**config.mk**
```make
export PLATFORM = ihp-sg13g2
export DESIGN_NAME = fetch_sequencer
export DESIGN_NICKNAME = d
export VERILOG_FILES = /design/src/rtl/fetch_sequencer.sv
export SDC_FILE = /design/constraint.sdc
export NUM_CORES = 1
export LEC_CHECK = 0
export ABC_AREA = 1
export CORE_ASPECT_RATIO = 1.5
export CORE_MARGIN = 35
export CORE_UTILIZATION = 55
export DETAILED_ROUTE_END_ITERATION = 12
export DONT_BUFFER_PORTS = 1
export GPL_TIMING_DRIVEN = 0
export PLACE_DENSITY = 0.76
export SLEW_MARGIN = 20
export SYNTH_ARGS = -nofsm -noshare
export SYNTH_HDL_FRONTEND = slang
export SYNTH_SLANG_ARGS = --single-unit
```
**constraint.sdc**
```tcl
create_clock -name clk -period 1.65 [get_ports clk]
set_input_delay 0.165 -clock clk [delete_from_list [all_inputs] [get_ports clk]]
set_output_delay 0.165 -clock clk [all_outputs]
set_load 0.05 [all_outputs]
```
**src/rtl/fetch_sequencer.sv**
```systemverilog
// fetch_sequencer: front end of the multi-cycle CPU.
// Owns the program counter, presents the instruction-memory address, latches
// the fetched word and steps through the IF/ID/EX/WB phases. A halt opcode
// parks the sequencer in HALT after its own write-back until reset.
module fetch_sequencer #(
  parameter int          IMEM_AW  = 8,
  parameter logic [31:0] RESET_PC = 32'd0,
  parameter logic [5:0]  HALT_OP  = 6'h3f
) (
  input  logic               clk,
  input  logic               rstd,
  input  logic               run,
  input  logic [31:0]        imem_rdata,
  input  logic [31:0]        nextpc,
  output logic [IMEM_AW-1:0] imem_addr,
  output logic [31:0]        ins,
  output logic [31:0]        pc,
  output logic [3:0]         phase,
  output logic               mem_en,
  output logic               wb_en,
  output logic               halted,
  output logic [31:0]        retired
);

  typedef enum logic [2:0] {
    S_IF   = 3'd0,
    S_ID   = 3'd1,
    S_EX   = 3'd2,
    S_WB   = 3'd3,
    S_HALT = 3'd4
  } state_t;

  state_t      r_state;
  state_t      w_nextState;
  logic [31:0] r_pc;
  logic [31:0] r_ins;
  logic [31:0] r_retired;
  logic [3:0]  w_phase;
  logic        w_memEn;
  logic        w_wbEn;
  logic        w_halted;
  logic        w_isHalt;

  // The latched instruction decides, during WB, whether we stop or continue.
  assign w_isHalt = (r_ins[31:26] == HALT_OP);

  // Phase register; reset drops straight back to IF from any phase.
  always_ff @(posedge clk or negedge rstd) begin
    if (!rstd) begin
      r_state <= S_IF;
    end else begin
      r_state <= w_nextState;
    end
  end

  // Next phase plus every state-decoded output; run only matters in IF.
  always_comb begin
    w_nextState = r_state;
    w_phase     = 4'b0000;
    w_memEn     = 1'b0;
    w_wbEn      = 1'b0;
    w_halted    = 1'b0;
    case (r_state)
      S_IF: begin
        w_phase = 4'b0001;
        if (run) begin
          w_nextState = S_ID;
        end
      end
      S_ID: begin
        w_phase     = 4'b0010;
        w_nextState = S_EX;
      end
      S_EX: begin
        w_phase     = 4'b0100;
        w_memEn     = 1'b1;
        w_nextState = S_WB;
      end
      S_WB: begin
        w_phase     = 4'b1000;
        w_wbEn      = 1'b1;
        w_nextState = w_isHalt ? S_HALT : S_IF;
      end
      S_HALT: begin
        w_halted    = 1'b1;
        w_nextState = S_HALT;
      end
      default: begin
        w_nextState = S_IF;
      end
    endcase
  end

  // Datapath: ins is written only on the ID edge (memory data is valid one
  // cycle after the IF address); pc and the retire count move only on WB.
  always_ff @(posedge clk or negedge rstd) begin
    if (!rstd) begin
      r_pc      <= RESET_PC;
      r_ins     <= 32'd0;
      r_retired <= 32'd0;
    end else begin
      case (r_state)
        S_ID: begin
          r_ins <= imem_rdata;
        end
        S_WB: begin
          r_retired <= r_retired + 32'd1;
          if (!w_isHalt) begin
            r_pc <= nextpc;
          end
        end
        default: begin
        end
      endcase
    end
  end

  // Addresses beyond the memory size alias through truncation of pc.
  assign imem_addr = r_pc[IMEM_AW-1:0];
  assign ins       = r_ins;
  assign pc        = r_pc;
  assign retired   = r_retired;
  assign phase     = w_phase;
  assign mem_en    = w_memEn;
  assign wb_en     = w_wbEn;
  assign halted    = w_halted;

endmodule

```
=== Yosys cells after proc, flatten, opt, wreduce, memory -nomap -nowiden ===
Index checks and enable logic that the tools add are counted.

* Flip-flop bits (word level): 99
* Bits in latches: 0
* RAM bits: 0
* Bits in read-only memories: 0
* Input bits: 67
* Output and inout bits: 111
* Word-level logic and storage cells: 21
* Memories kept: 0

* $add $sub $neg: 1
* $mul: 0
* Div/mod/pow operators: 0
* $lt $le $gt $ge: 0
* Equal/unequal tests: 6
* Shift-type cells: 0
* Multiplexer cells: 7
* Bitwise gates (word level): 1
* Reductions and logical operators: 2

{| class="wikitable"
|+ Operators with widths
! cell !! number
|-
| adder 32 x 1 -> 32 bit, second input constant || 1
|-
| case mux 4 bit (4 select lines) || 1
|-
| case mux 3 bit (5 select lines) || 1
|-
| == test 3 x 2 -> 1 bit, second input constant || 2
|-
| == test 6 bit, second input constant || 1
|-
| two-way mux 3 bit || 2
|-
| == test 3 x 1 -> 1 bit, second input constant || 1
|-
| == test 3 bit, second input constant || 1
|-
| zero test 3 bit || 1
|-
| two-way mux 1 bit || 3
|-
| != test 2 bit, second input constant || 1
|-
| AND reduction 2 bit || 1
|-
| NOT 1 bit || 1
|}

=== Logic depth before layout (Yosys ltp) ===
Gate-level depths: netlist of the first run.

* Depth in word-level cells: 3
* Gate-level depth with buffers: 13
* Gate-level depth less buffers: 13

=== Least setup slack after synthesis of the first run ===
Ideal clock, no wire load.

* Path kind: register to register
* From: register r_retired[0], in the netlist retired[0]
* To: register r_retired[26], in the netlist retired[26]
* Library setup time: 122 ps
* Data arrival time: 1679 ps
* Required time: 1528 ps
* Path slack: -150 ps
* Cell stages (with the launch flop): 13
* Path buffers: 0
* Clock period less this slack: 1800 ps
* Cells stage by stage: dfrbpq_1 nand3_1 nor2_2 nand3_1 nor3_2 nand3_1 nor3_2 nand3_1 inv_2 nand3_1 nor2_2 nor2_1 nor2_1

* Longest elaborated chain between the ends: 1

{| class="wikitable"
|+ RTL lines
! element !! RTL line !! text
|-
| from (decl) || 37 || <nowiki>logic [31:0] r_retired;</nowiki>
|-
| from (signal assigned) || 107 || <nowiki>r_retired <= r_retired + 32'd1;</nowiki>
|-
| adder 32 x 1 -> 32 bit || 107 ||
|}

No other way between the ends.
A chain may end at the register's enable or synchronous reset.

=== Worst setup path in the final report of the first run ===
* From: register r_retired[0], in the netlist retired[0]
* To: register r_retired[27], in the netlist retired[27]

Same word-level chain as after synthesis.

==> reports/qor.log, run 1 <==
INFO  clock_tree     cts_buffers=17
INFO  routing        remaining_drc_errors=0
INFO  logic_synthesis synth_simple_gate_area_share=8.854%
INFO  critical_path  path_max_fanout=5
INFO  power_and_ir_drop power_switching_share=35.26%
INFO  critical_path  crit_arrival=2.05ns
INFO  routing        avgRoutedWirePerCell=42.88µm
INFO  timing         slew-limit-headroom=67.80%
INFO  logic_synthesis synth_ff_type=sg13g2_dfrbpq_1
INFO  logic_synthesis synth_seq_area_share=66.29%
INFO  timing         grt_setup_unrepaired=true
INFO  outcome        status=finished with violations
INFO  logic_synthesis yosysWarnings=1
INFO  critical_path  timing.critical_path.required=1.87ns
INFO  outcome        failed_checks=negative hold slack, max-fanout violations, negative setup slack
INFO  logic_synthesis combinational_family_with_the_most_area_after_synthesis=multiplexers
INFO  routing        detailroute.wirelength.metal3=8529µm
INFO  timing         finClkSkew=0.004553ns
INFO  power_and_ir_drop power.internal=0.006151W
INFO  finish         stdcell_count=464
INFO  floorplan      design.portCount=178
INFO  clock_tree     htree_levels=4
INFO  critical_path  r2r_end=retired[27]
INFO  logic_synthesis synthCells=307
INFO  routing        wl_metal2=10930µm
INFO  finish         antenna_cells_inserted=0
INFO  power_and_ir_drop combinationalPowerShare=17.9%
INFO  critical_path  reg2regPathDepth=12
INFO  finish         final_cell_mix=sg13g2_dfrbpq_1, sg13g2_buf_1, sg13g2_dlygate4sd3_1
INFO  timing         finalMaxSlewViolations=0
INFO  floorplan      die_area=34680µm²
INFO  floorplan      well_tap_count=0
INFO  global_route   groute.usage.overall=7.438%
INFO  global_route   globalRoute.totalOverflow=0
INFO  floorplan      effective_utilization_at_floorplan=57.14%
INFO  power_and_ir_drop sequentialPowerShare=67.9%
INFO  global_route   grt_pass1_wl=26630µm
INFO  routing        metal4_wirelength=438µm
INFO  global_route   grt_max_degree=63
INFO  floorplan      floorplan.die.height=211.3µm
INFO  timing         finalCriticalPeriod=1.830ns
INFO  power_and_ir_drop power_per_cell_area=1008nW/µm²
INFO  critical_path  critical_path_class=flop to flop
INFO  floorplan      die_width=164.2µm
INFO  placed_design  gpl.final_weighted_congestion=0.6076
INFO  routing        drt_first_pass_iters=4
INFO  clock_tree     ctsRootBufferMaster=sg13g2_buf_4
INFO  finish         final_core_util=73.60%
INFO  global_route   grt_antenna_before_repair=0
INFO  placed_design  numPortBuffers=0
INFO  clock_tree     clock_latency=0.35ns
INFO  logic_synthesis synth_compound_area_share=1.686%
INFO  timing         finalHoldViolCount=57
INFO  finish         areaGrowthSynthToFinish=28.79%
INFO  logic_synthesis synth.area.mux_share=15.87%
INFO  timing         finalSetupTns=-1.116ns
INFO  finish         finalNetCount=520
INFO  logic_synthesis post_synth_xor_area_fraction=3.571%
INFO  logic_synthesis synth.lib_cells_used.distinct=24
INFO  clock_tree     cts.sink_count=99
INFO  power_and_ir_drop power.share.clock=14.2%
INFO  power_and_ir_drop power.static_leakage=303.3nW
INFO  routing        post_drt_via_cell_ratio=6.235
INFO  finish         drive_gt1_share=12.28%
INFO  floorplan      fp.coreArea=12800µm²
INFO  logic_synthesis synth_area_per_cell=23.83µm²
INFO  floorplan      fp-row-count=36
INFO  placed_design  placed_cells=313
INFO  critical_path  worst_setup_path_end_kind=flop
INFO  power_and_ir_drop irDropWorstVdd=7.976mV
INFO  timing         achievable-frequency=546.4MHz
INFO  min_path       hold_class=primary input to asynchronous set/reset pin
INFO  timing         fanout_violations=1
INFO  critical_path  start_kind=flop
INFO  global_route   grt_pass1_vias=2838
INFO  clock_tree     cts_max_path_buffers=2
INFO  critical_path  reg2reg_slack=-0.18ns
INFO  clock_tree     clk_pin_slew=0.04ns
INFO  timing         worst_pin_slew=0.8075ns
INFO  logic_synthesis synth_nets=374
INFO  timing         whs=-0.05774ns
INFO  logic_synthesis mappedNetlistArea=7316µm²
INFO  timing         finalCritPeriodShare=110.9%
INFO  critical_path  reg2reg_from=retired[0]
INFO  finish         layout_commonest_cell=sg13g2_dfrbpq_1
INFO  routing        detail-route-antenna-nets=0
INFO  routing        routed_wirelength=19890µm
INFO  power_and_ir_drop net_switching_power_figure=0.003351W
INFO  routing        detailroute.via_count=2893
INFO  clock_tree     tritoncts=done
INFO  job            drv_cap=0
INFO  timing         finalSetupViolCount=8
INFO  timing         final_setup_margin=-0.1803ns
INFO  placed_design  total_half_perimeter_wirelength_after_legalization_and_detailed_placement=13690µm
INFO  routing        detailedRoute.firstIterationViolations=218
INFO  logic_synthesis ys_seq_elements=99
-- worst max path at each step --
stage,start,to,slack [ns],depth (start not counted)
2_1_floorplan,r_state[2],retired[28],-0.06,11
3_3_place_gp,r_state[2],retired[28],-0.43,11
3_5_place_dp,r_state[1],retired[26],-0.49,12
4_1_cts,retired[0],retired[29],-0.14,11
5_1_grt,retired[0],retired[30],-0.33,11
6_report,retired[0],retired[27],-0.18,12
-- through the flow --
| step | worst slack [ns] | hold WS [ns] | power, W | cell area, µm² |
|---|---|---|---|---|
| 5_1_grt | -0.3266 | 0.01326 | 0.009843 | 9422 |
| 3_3_place_gp | -0.4287 | 0.2954 | 0.007917 | 7330 |
| 6_report | -0.1803 | -0.05774 | 0.009502 | 9422 |
| 3_5_place_dp | -0.4936 | 0.2961 | 0.008000 | 7374 |
| 2_1_floorplan | -0.05884 | 0.2620 | 0.007454 | 7330 |
| 4_1_cts | -0.1404 | 0.001903 | 0.009527 | 9346 |
-- worst max-delay path: stages, from the launching register on --
cell	delay [ns]
sg13g2_dfrbpq_2	0.30
sg13g2_nand3_1	0.18
sg13g2_nor2_2	0.12
sg13g2_nand3_1	0.12
sg13g2_nor3_2	0.11
sg13g2_nand3_1	0.16
sg13g2_nor3_2	0.12
sg13g2_nand3_1	0.12
sg13g2_buf_4	0.13
sg13g2_nor3_2	0.15
sg13g2_buf_1	0.11
sg13g2_nor2_2	0.03
sg13g2_nor2_1	0.07
-- Yosys cell counts (4+ instances only) --
cell             count  share of area, %
sg13g2_dfrbpq_1     99                66
sg13g2_mux2_1       64                16
sg13g2_inv_1        24               1.8
sg13g2_buf_1        17               1.7
sg13g2_nor2_1       15               1.5
sg13g2_nand2_1      14               1.4
sg13g2_nand3_1      14               1.7
sg13g2_xnor2_1      13               2.6
sg13g2_a21oi_1       9               1.1
sg13g2_nand4_1       6              0.89
sg13g2_nor3_2        6               1.3
sg13g2_xor2_1        5              0.99
sg13g2_nor2b_1       4              0.50
sg13g2_nor3_1        4              0.50
-- power groups by stage --
| stage | clock network [W] | logic (W) | registers (W) |
|---|---|---|---|
| floorplan | 0 | 0.00129 | 0.00617 |
| global placement | 0 | 0.00144 | 0.00647 |
| detailed placement | 0 | 0.00150 | 0.00650 |
| CTS | 0.00137 | 0.00169 | 0.00647 |
| global route | 0.00146 | 0.00183 | 0.00655 |
| finish | 0.00135 | 0.00170 | 0.00645 |
-- area by class of cell --
cell class / count / area (µm²)
Clock buffer: 17 / 391.9
Clock inverter: 13 / 70.76
Buffer: 17 / 123.4
Multi-Input combinational cell: 165 / 2217
Timing Repair Buffer: 127 / 1586
Inverter: 26 / 154.2
Fill cell: 455 / 3380
Sequential cell: 99 / 4879
-- per-layer routing --
metal | vias to the layer above | part of all wire, % | track usage [%]
Metal5 | - | 0 | 0
Metal4 | 0 | 2.2 | 0.03814
Metal3 | 68 | 43 | 10.99
Metal2 | 1406 | 55 | 19.54
Metal1 | 1419 | - | -
-- registers in the layout (all words and copies together) (netlist names) --
signal and count:
ins 32, retired 32, pc 32, r_state 3
-- cells by family after synthesis --
| logic type | Yosys count |
|---|---|
| mux | 64 |
| buf+inv | 43 |
| simple gates | 70 |
| xor+xnor | 18 |
| flops | 99 |
| compound gates | 13 |
-- what timing repair did --
action                     in CTS  in global routing
gates resized for setup        11                 13
hold endpoints to repair      103                  3
pin swaps                      13                 17
setup endpoints to repair      37                 43
setup buffers                  56                  9
hold buffers                   67                  1
Power figures use the tool's default switching activity.
==> run 2: changes to the inputs <==
- HOLD_SLACK_MARGIN: not set -> 0.05
==> reports/qor.log, run 2 (synthesis results as in run 1) <==
INFO  outcome        status=finished with violations
INFO  outcome        failed_checks=max-fanout violations, negative setup slack
INFO  power_and_ir_drop irDropWorstVdd=7.884mV
INFO  placed_design  gpl.final_weighted_congestion=0.6076
INFO  critical_path  reg2reg_slack=-0.16ns
INFO  critical_path  path_common_cell=sg13g2_nand3_1
INFO  critical_path  r2r_end=retired[27]
INFO  global_route   grt_antenna_before_repair=0
INFO  critical_path  timing.critical_path.to=retired[27]
INFO  min_path       min_path_cells=2
INFO  critical_path  worst_setup_path_startpoint=retired[0]
INFO  timing         finClkSkew=0.004458ns
INFO  floorplan      floorplan.die.height=211.3µm
INFO  routing        remaining_drc_errors=0
INFO  timing         grt_setup_unrepaired=true
INFO  floorplan      design.portCount=178
INFO  timing         slew-limit-headroom=64.95%
INFO  clock_tree     cts.sink_count=99
INFO  finish         areaGrowthSynthToFinish=28.89%
INFO  routing        avgRoutedWirePerCell=43.12µm
INFO  clock_tree     clock_latency=0.34ns
INFO  power_and_ir_drop power_per_cell_area=1009nW/µm²
INFO  power_and_ir_drop power.internal=0.006156W
INFO  clock_tree     ctsRootBufferMaster=sg13g2_buf_4
INFO  placed_design  total_half_perimeter_wirelength_after_legalization_and_detailed_placement=13690µm
INFO  clock_tree     cts_max_path_buffers=2
INFO  global_route   globalRoute.totalOverflow=0
INFO  power_and_ir_drop power_switching_share=35.31%
INFO  floorplan      effective_utilization_at_floorplan=57.14%
INFO  critical_path  critPathSlowestCell=sg13g2_dfrbpq_2
INFO  finish         final_cell_mix=sg13g2_dfrbpq_1, sg13g2_dlygate4sd3_1, sg13g2_mux2_1
INFO  critical_path  timing.critical_path.required=1.87ns
INFO  power_and_ir_drop total_power=0.009517W
INFO  clock_tree     htree_levels=4
INFO  timing         finalHoldViolCount=0
INFO  floorplan      fp-row-count=36
INFO  power_and_ir_drop power.static_leakage=303.3nW
INFO  min_path       hold_class=primary input to flop
INFO  timing         finalCritPeriodShare=110.0%
INFO  routing        routed_wirelength=19710µm
INFO  global_route   grt_pass1_vias=2828
INFO  timing         final_setup_margin=-0.1646ns
INFO  power_and_ir_drop combinationalPowerShare=18.0%
INFO  critical_path  start_kind=flop
INFO  critical_path  crit_path_cell_trace=nand3_1 -> nor2_2 -> nand3_1 -> nor3_2 -> nand3_1 -> nor3_2 -> nand3_1 -> buf_4 -> nor3_2 -> buf_1 -> nor2_2 -> nor2_1
INFO  finish         drive_gt1_share=12.91%
INFO  clock_tree     tritoncts=done
INFO  floorplan      die_width=164.2µm
INFO  critical_path  path_max_fanout=5
INFO  timing         whs=0.3116ns
INFO  job            drv_cap=0
INFO  critical_path  crit_arrival=2.04ns
INFO  critical_path  slowest_delay=0.29ns
INFO  placed_design  numPortBuffers=0
INFO  routing        detail-route-antenna-nets=0
INFO  timing         finalSetupViolCount=9
INFO  floorplan      die_area=34680µm²
INFO  critical_path  reg2reg_from=retired[0]
INFO  finish         layout_commonest_cell=sg13g2_dfrbpq_1
INFO  finish         final.fill_count=455
INFO  timing         worst_pin_slew=0.8789ns
INFO  global_route   grt_pass1_wl=26480µm
INFO  routing        detailedRoute.firstIterationViolations=211
INFO  timing         fanout_violations=4
INFO  power_and_ir_drop net_switching_power_figure=0.003361W
INFO  timing         finalCriticalPeriod=1.815ns
INFO  finish         antenna_cells_inserted=0
INFO  critical_path  reg2regPathDepth=12
INFO  critical_path  worst_setup_path_end_kind=flop
INFO  routing        post_drt_via_cell_ratio=6.223
INFO  global_route   grt_max_degree=100
INFO  floorplan      fp.coreArea=12800µm²
INFO  power_and_ir_drop power.share.clock=14.2%
INFO  routing        detailroute.via_count=2844
INFO  power_and_ir_drop sequentialPowerShare=67.8%
INFO  timing         finalMaxSlewViolations=0
INFO  clock_tree     cts_buffers=17
INFO  routing        drt_first_pass_iters=4
INFO  clock_tree     clk_pin_slew=0.04ns
INFO  global_route   groute.usage.overall=7.389%
INFO  timing         achievable-frequency=551.1MHz
INFO  floorplan      well_tap_count=0
INFO  finish         finalNetCount=513
INFO  critical_path  critical_path_class=flop to flop
[run 2: critical path: cells and delay by family, from the launching register on]
family | cells | cell delay, ns
AND/OR/NAND/NOR | 10 | 1.14
flip-flops | 1 | 0.29
buffers and inverters | 2 | 0.24
[run 2: what timing repair did]
action / 4_1_cts / 5_1_grt
setup endpoints to repair: 37 / 43
pin swaps: 13 / 17
hold buffers: 65 / 3
gates resized for setup: 11 / 13
endpoints found under the hold margin: 164 / 35
setup buffers: 56 / 9
[run 2: power groups by stage]
stage	clock, W	combinational [W]	sequential, W
2_1_floorplan	0	0.00129	0.00617
3_3_place_gp	0	0.00144	0.00647
3_5_place_dp	0	0.00150	0.00650
4_1_cts	0.00137	0.00168	0.00647
5_1_grt	0.00146	0.00185	0.00655
6_report	0.00135	0.00172	0.00645
[run 2: area by class of cell]
| cell class | count | area (µm²) | share of cell area [%] |
|---|---|---|---|
| clock inverters | 13 | 70.76 | 0.7504 |
| clock buffers | 17 | 391.9 | 4.156 |
| flip-flops and latches | 99 | 4879 | 51.74 |
| repair buffers | 120 | 1593 | 16.89 |
| inverters | 26 | 154.2 | 1.636 |
| multi-input cells | 165 | 2217 | 23.51 |
| plain buffers | 17 | 123.4 | 1.308 |
[run 2: worst min path at each step]
stage	from	endpoint
6_report	imem_rdata[23]	ins[23]
5_1_grt	nextpc[20]	pc[20]
4_1_cts	rstd	retired[18]
3_5_place_dp	imem_rdata[3]	ins[3]
3_3_place_gp	imem_rdata[4]	ins[4]
2_1_floorplan	rstd	ins[0]
[run 2: through the flow]
step | worst slack (ns) | cells | TNS [ns] | area, µm² | utilization, %
floorplan | -0.05884 | 307 | -0.1822 | 7330 | -
global placement | -0.4287 | 307 | -3.371 | 7330 | 57.26
detailed placement | -0.4936 | 313 | -7.119 | 7374 | 57.60
CTS | -0.1404 | 460 | -1.123 | 9313 | 72.75
global route | -0.3265 | 457 | -2.660 | 9429 | 73.65
finish | -0.1646 | 457 | -1.083 | 9429 | 73.65
[run 2: layer usage]
metal / global-route usage (%) / vias up / wire [µm]
Metal5: 0 / - / 0
Metal4: 0.03814 / 0 / 297
Metal3: 10.89 / 60 / 8351
Metal2: 19.45 / 1381 / 11060
Metal1: - / 1403 / -
==> run 3: changes to the inputs <==
- CELL_PAD_IN_SITES_DETAIL_PLACEMENT: not set -> 1
- CELL_PAD_IN_SITES_GLOBAL_PLACEMENT: not set -> 2
- CORE_UTILIZATION: 55 -> 37
- PLACE_DENSITY: 0.76 -> 0.75
==> reports/qor.log, run 3 (synthesis results as in run 1) <==
INFO  floorplan      die_width=184.8µm
INFO  critical_path  path_max_fanout=5
INFO  global_route   globalRoutemetal4Util=0%
INFO  global_route   grt_pass1_wl=26670µm
INFO  timing         finalMaxSlewViolations=0
INFO  global_route   grtUsagemetal2=14.64%
INFO  finish         antenna_cells_inserted=0
INFO  clock_tree     tritoncts=done
INFO  routing        wl_metal2=10900µm
INFO  placed_design  placement.setup.worst_slack=-0.5111ns
INFO  critical_path  crit_arrival=1.93ns
INFO  job            drv_cap=0
INFO  floorplan      effective_utilization_at_floorplan=38.34%
INFO  floorplan      well_tap_count=0
INFO  timing         final_setup_margin=-0.1180ns
INFO  critical_path  timing.critical_path.required=1.81ns
INFO  finish         final.fill_count=1138
INFO  critical_path  worstPathBufferInverterCount=3
INFO  floorplan      design.portCount=178
INFO  routing        avgRoutedWirePerCell=43.87µm
INFO  timing         finalCritPeriodShare=107.1%
INFO  global_route   globalRoute.totalOverflow=0
INFO  floorplan      floorplan.die.height=242.2µm
INFO  critical_path  crit_path_max_delay_family=simple AND/OR/NAND/NOR gates
INFO  clock_tree     clk_pin_slew=0.03ns
INFO  floorplan      die_area=44760µm²
INFO  routing        remaining_drc_errors=0
INFO  placed_design  gpl.final_weighted_congestion=0.5907
INFO  finish         areaGrowthSynthToFinish=31.25%
INFO  timing         slew-limit-headroom=67.70%
INFO  routing        detailroute.wirelength.metal3=8560µm
INFO  routing        post_drt_via_cell_ratio=5.966
INFO  clock_tree     cts.sink_count=99
INFO  global_route   groute.usage.overall=5.688%
INFO  critical_path  start_kind=flop
INFO  finish         final_area=9602µm²
INFO  timing         finClkSkew=0.005019ns
INFO  min_path       hold_class=primary input to asynchronous set/reset pin
INFO  clock_tree     cts_buffers=17
INFO  placed_design  total_half_perimeter_wirelength_after_legalization_and_detailed_placement=14130µm
INFO  timing         fanout_violations=1
INFO  clock_tree     cts_max_path_buffers=2
INFO  routing        routed_wirelength=19520µm
INFO  timing         worst_pin_slew=0.8098ns
INFO  finish         drive_gt1_share=11.91%
INFO  finish         final_cell_mix=sg13g2_dfrbpq_1, sg13g2_dlygate4sd3_1, sg13g2_mux2_1
INFO  timing         finalCriticalPeriod=1.768ns
INFO  routing        detailroute.via_count=2655
INFO  floorplan      fp.coreArea=19080µm²
INFO  routing        drt_first_pass_iters=4
INFO  power_and_ir_drop irDropWorstVdd=10.71mV
INFO  outcome        failed_checks=negative hold slack, max-fanout violations, negative setup slack
INFO  critical_path  crit_path_cell_trace=nand3_1 -> nor2_2 -> nand3_1 -> nor3_2 -> nand3_1 -> nor3_2 -> nand3_1 -> buf_4 -> inv_2 -> nand3_1 -> buf_1 -> xnor2_1
INFO  global_route   top_usage_layer=Metal2
INFO  clock_tree     ctsRootBufferMaster=sg13g2_buf_8
INFO  global_route   grt_max_degree=78
INFO  global_route   grt.metal3_usage=8.719%
INFO  timing         whs=-0.01178ns
INFO  power_and_ir_drop total_power=0.01032W
INFO  clock_tree     htree_levels=4
INFO  global_route   grt_antenna_before_repair=0
INFO  finish         layout_commonest_cell=sg13g2_dfrbpq_1
INFO  clock_tree     clock_latency=0.29ns
INFO  timing         finalSetupViolCount=7
INFO  critical_path  critical_path_class=flop to flop
INFO  placed_design  numPortBuffers=0
INFO  critical_path  path_common_cell=sg13g2_nand3_1
INFO  critical_path  slowest_delay=0.29ns
INFO  global_route   grt_pass1_vias=2930
INFO  power_and_ir_drop power_per_cell_area=1075nW/µm²
INFO  critical_path  critPathSlowestCell=sg13g2_dfrbpq_2
INFO  timing         finalHoldViolCount=30
INFO  timing         finalSetupTns=-0.6043ns
INFO  power_and_ir_drop power.static_leakage=637.8nW
INFO  placed_design  placed_cell_area=7374µm²
INFO  floorplan      fp-row-count=44
INFO  routing        detail-route-antenna-nets=0
INFO  routing        metal4_wirelength=62µm
INFO  outcome        status=finished with violations
INFO  finish         finalNetCount=501
INFO  critical_path  worst_setup_path_end_kind=flop
INFO  timing         grt_setup_unrepaired=true
INFO  timing         achievable-frequency=565.6MHz
INFO  routing        detailedRoute.firstIterationViolations=105
-- run 3: final timing paths --
path	from	to	slack (ns)	cells past startpoint
setup / recovery	retired[0]	retired[24]	-0.12	12
hold / removal	rstd	retired[24]	-0.01	0
setup reg to reg	retired[0]	retired[24]	-0.12	12
hold reg to reg	r_state[1]	r_state[1]	0.35	1
max in group asynchronous	rstd	retired[28]	0.86	3
min in group clk	r_state[1]	r_state[1]	0.35	1
-- run 3: where the power goes --
group          internal (W)  switching, W  total, W
Sequential          0.00451       0.00194   0.00644
Clock               0.00147      0.000737   0.00221
Combinational      0.000898      0.000773   0.00167
-- run 3: through the flow --
stage               std cells  utilization (%)
detailed placement        313            38.65
floorplan                 307                -
finish                    445            50.32
CTS                       435            49.83
global placement          307            38.42
global route              445            50.32
-- run 3: final cells by class --
| cell class | count | area (µm²) | share of cell area [%] |
|---|---|---|---|
| multi-input cells | 165 | 2212 | 23.03 |
| repair buffers | 108 | 1412 | 14.70 |
| flip-flops and latches | 99 | 4881 | 50.83 |
| clock inverters | 13 | 70.76 | 0.7370 |
| plain buffers | 17 | 123.4 | 1.285 |
| inverters | 26 | 154.2 | 1.606 |
| clock buffers | 17 | 749.3 | 7.804 |
-- run 3: per-layer routing --
metal	vias up	share of wire (%)
Metal5	-	0
Metal4	0	0.32
Metal3	13	44
Metal2	1269	56
Metal1	1373	-
-- run 3: what timing repair did --
action	CTS	global route
gates resized for setup	8	9
endpoints found under the setup margin	35	38
hold buffers	68	0
hold endpoints to repair	86	0
pin swaps	11	15
setup buffers	24	12
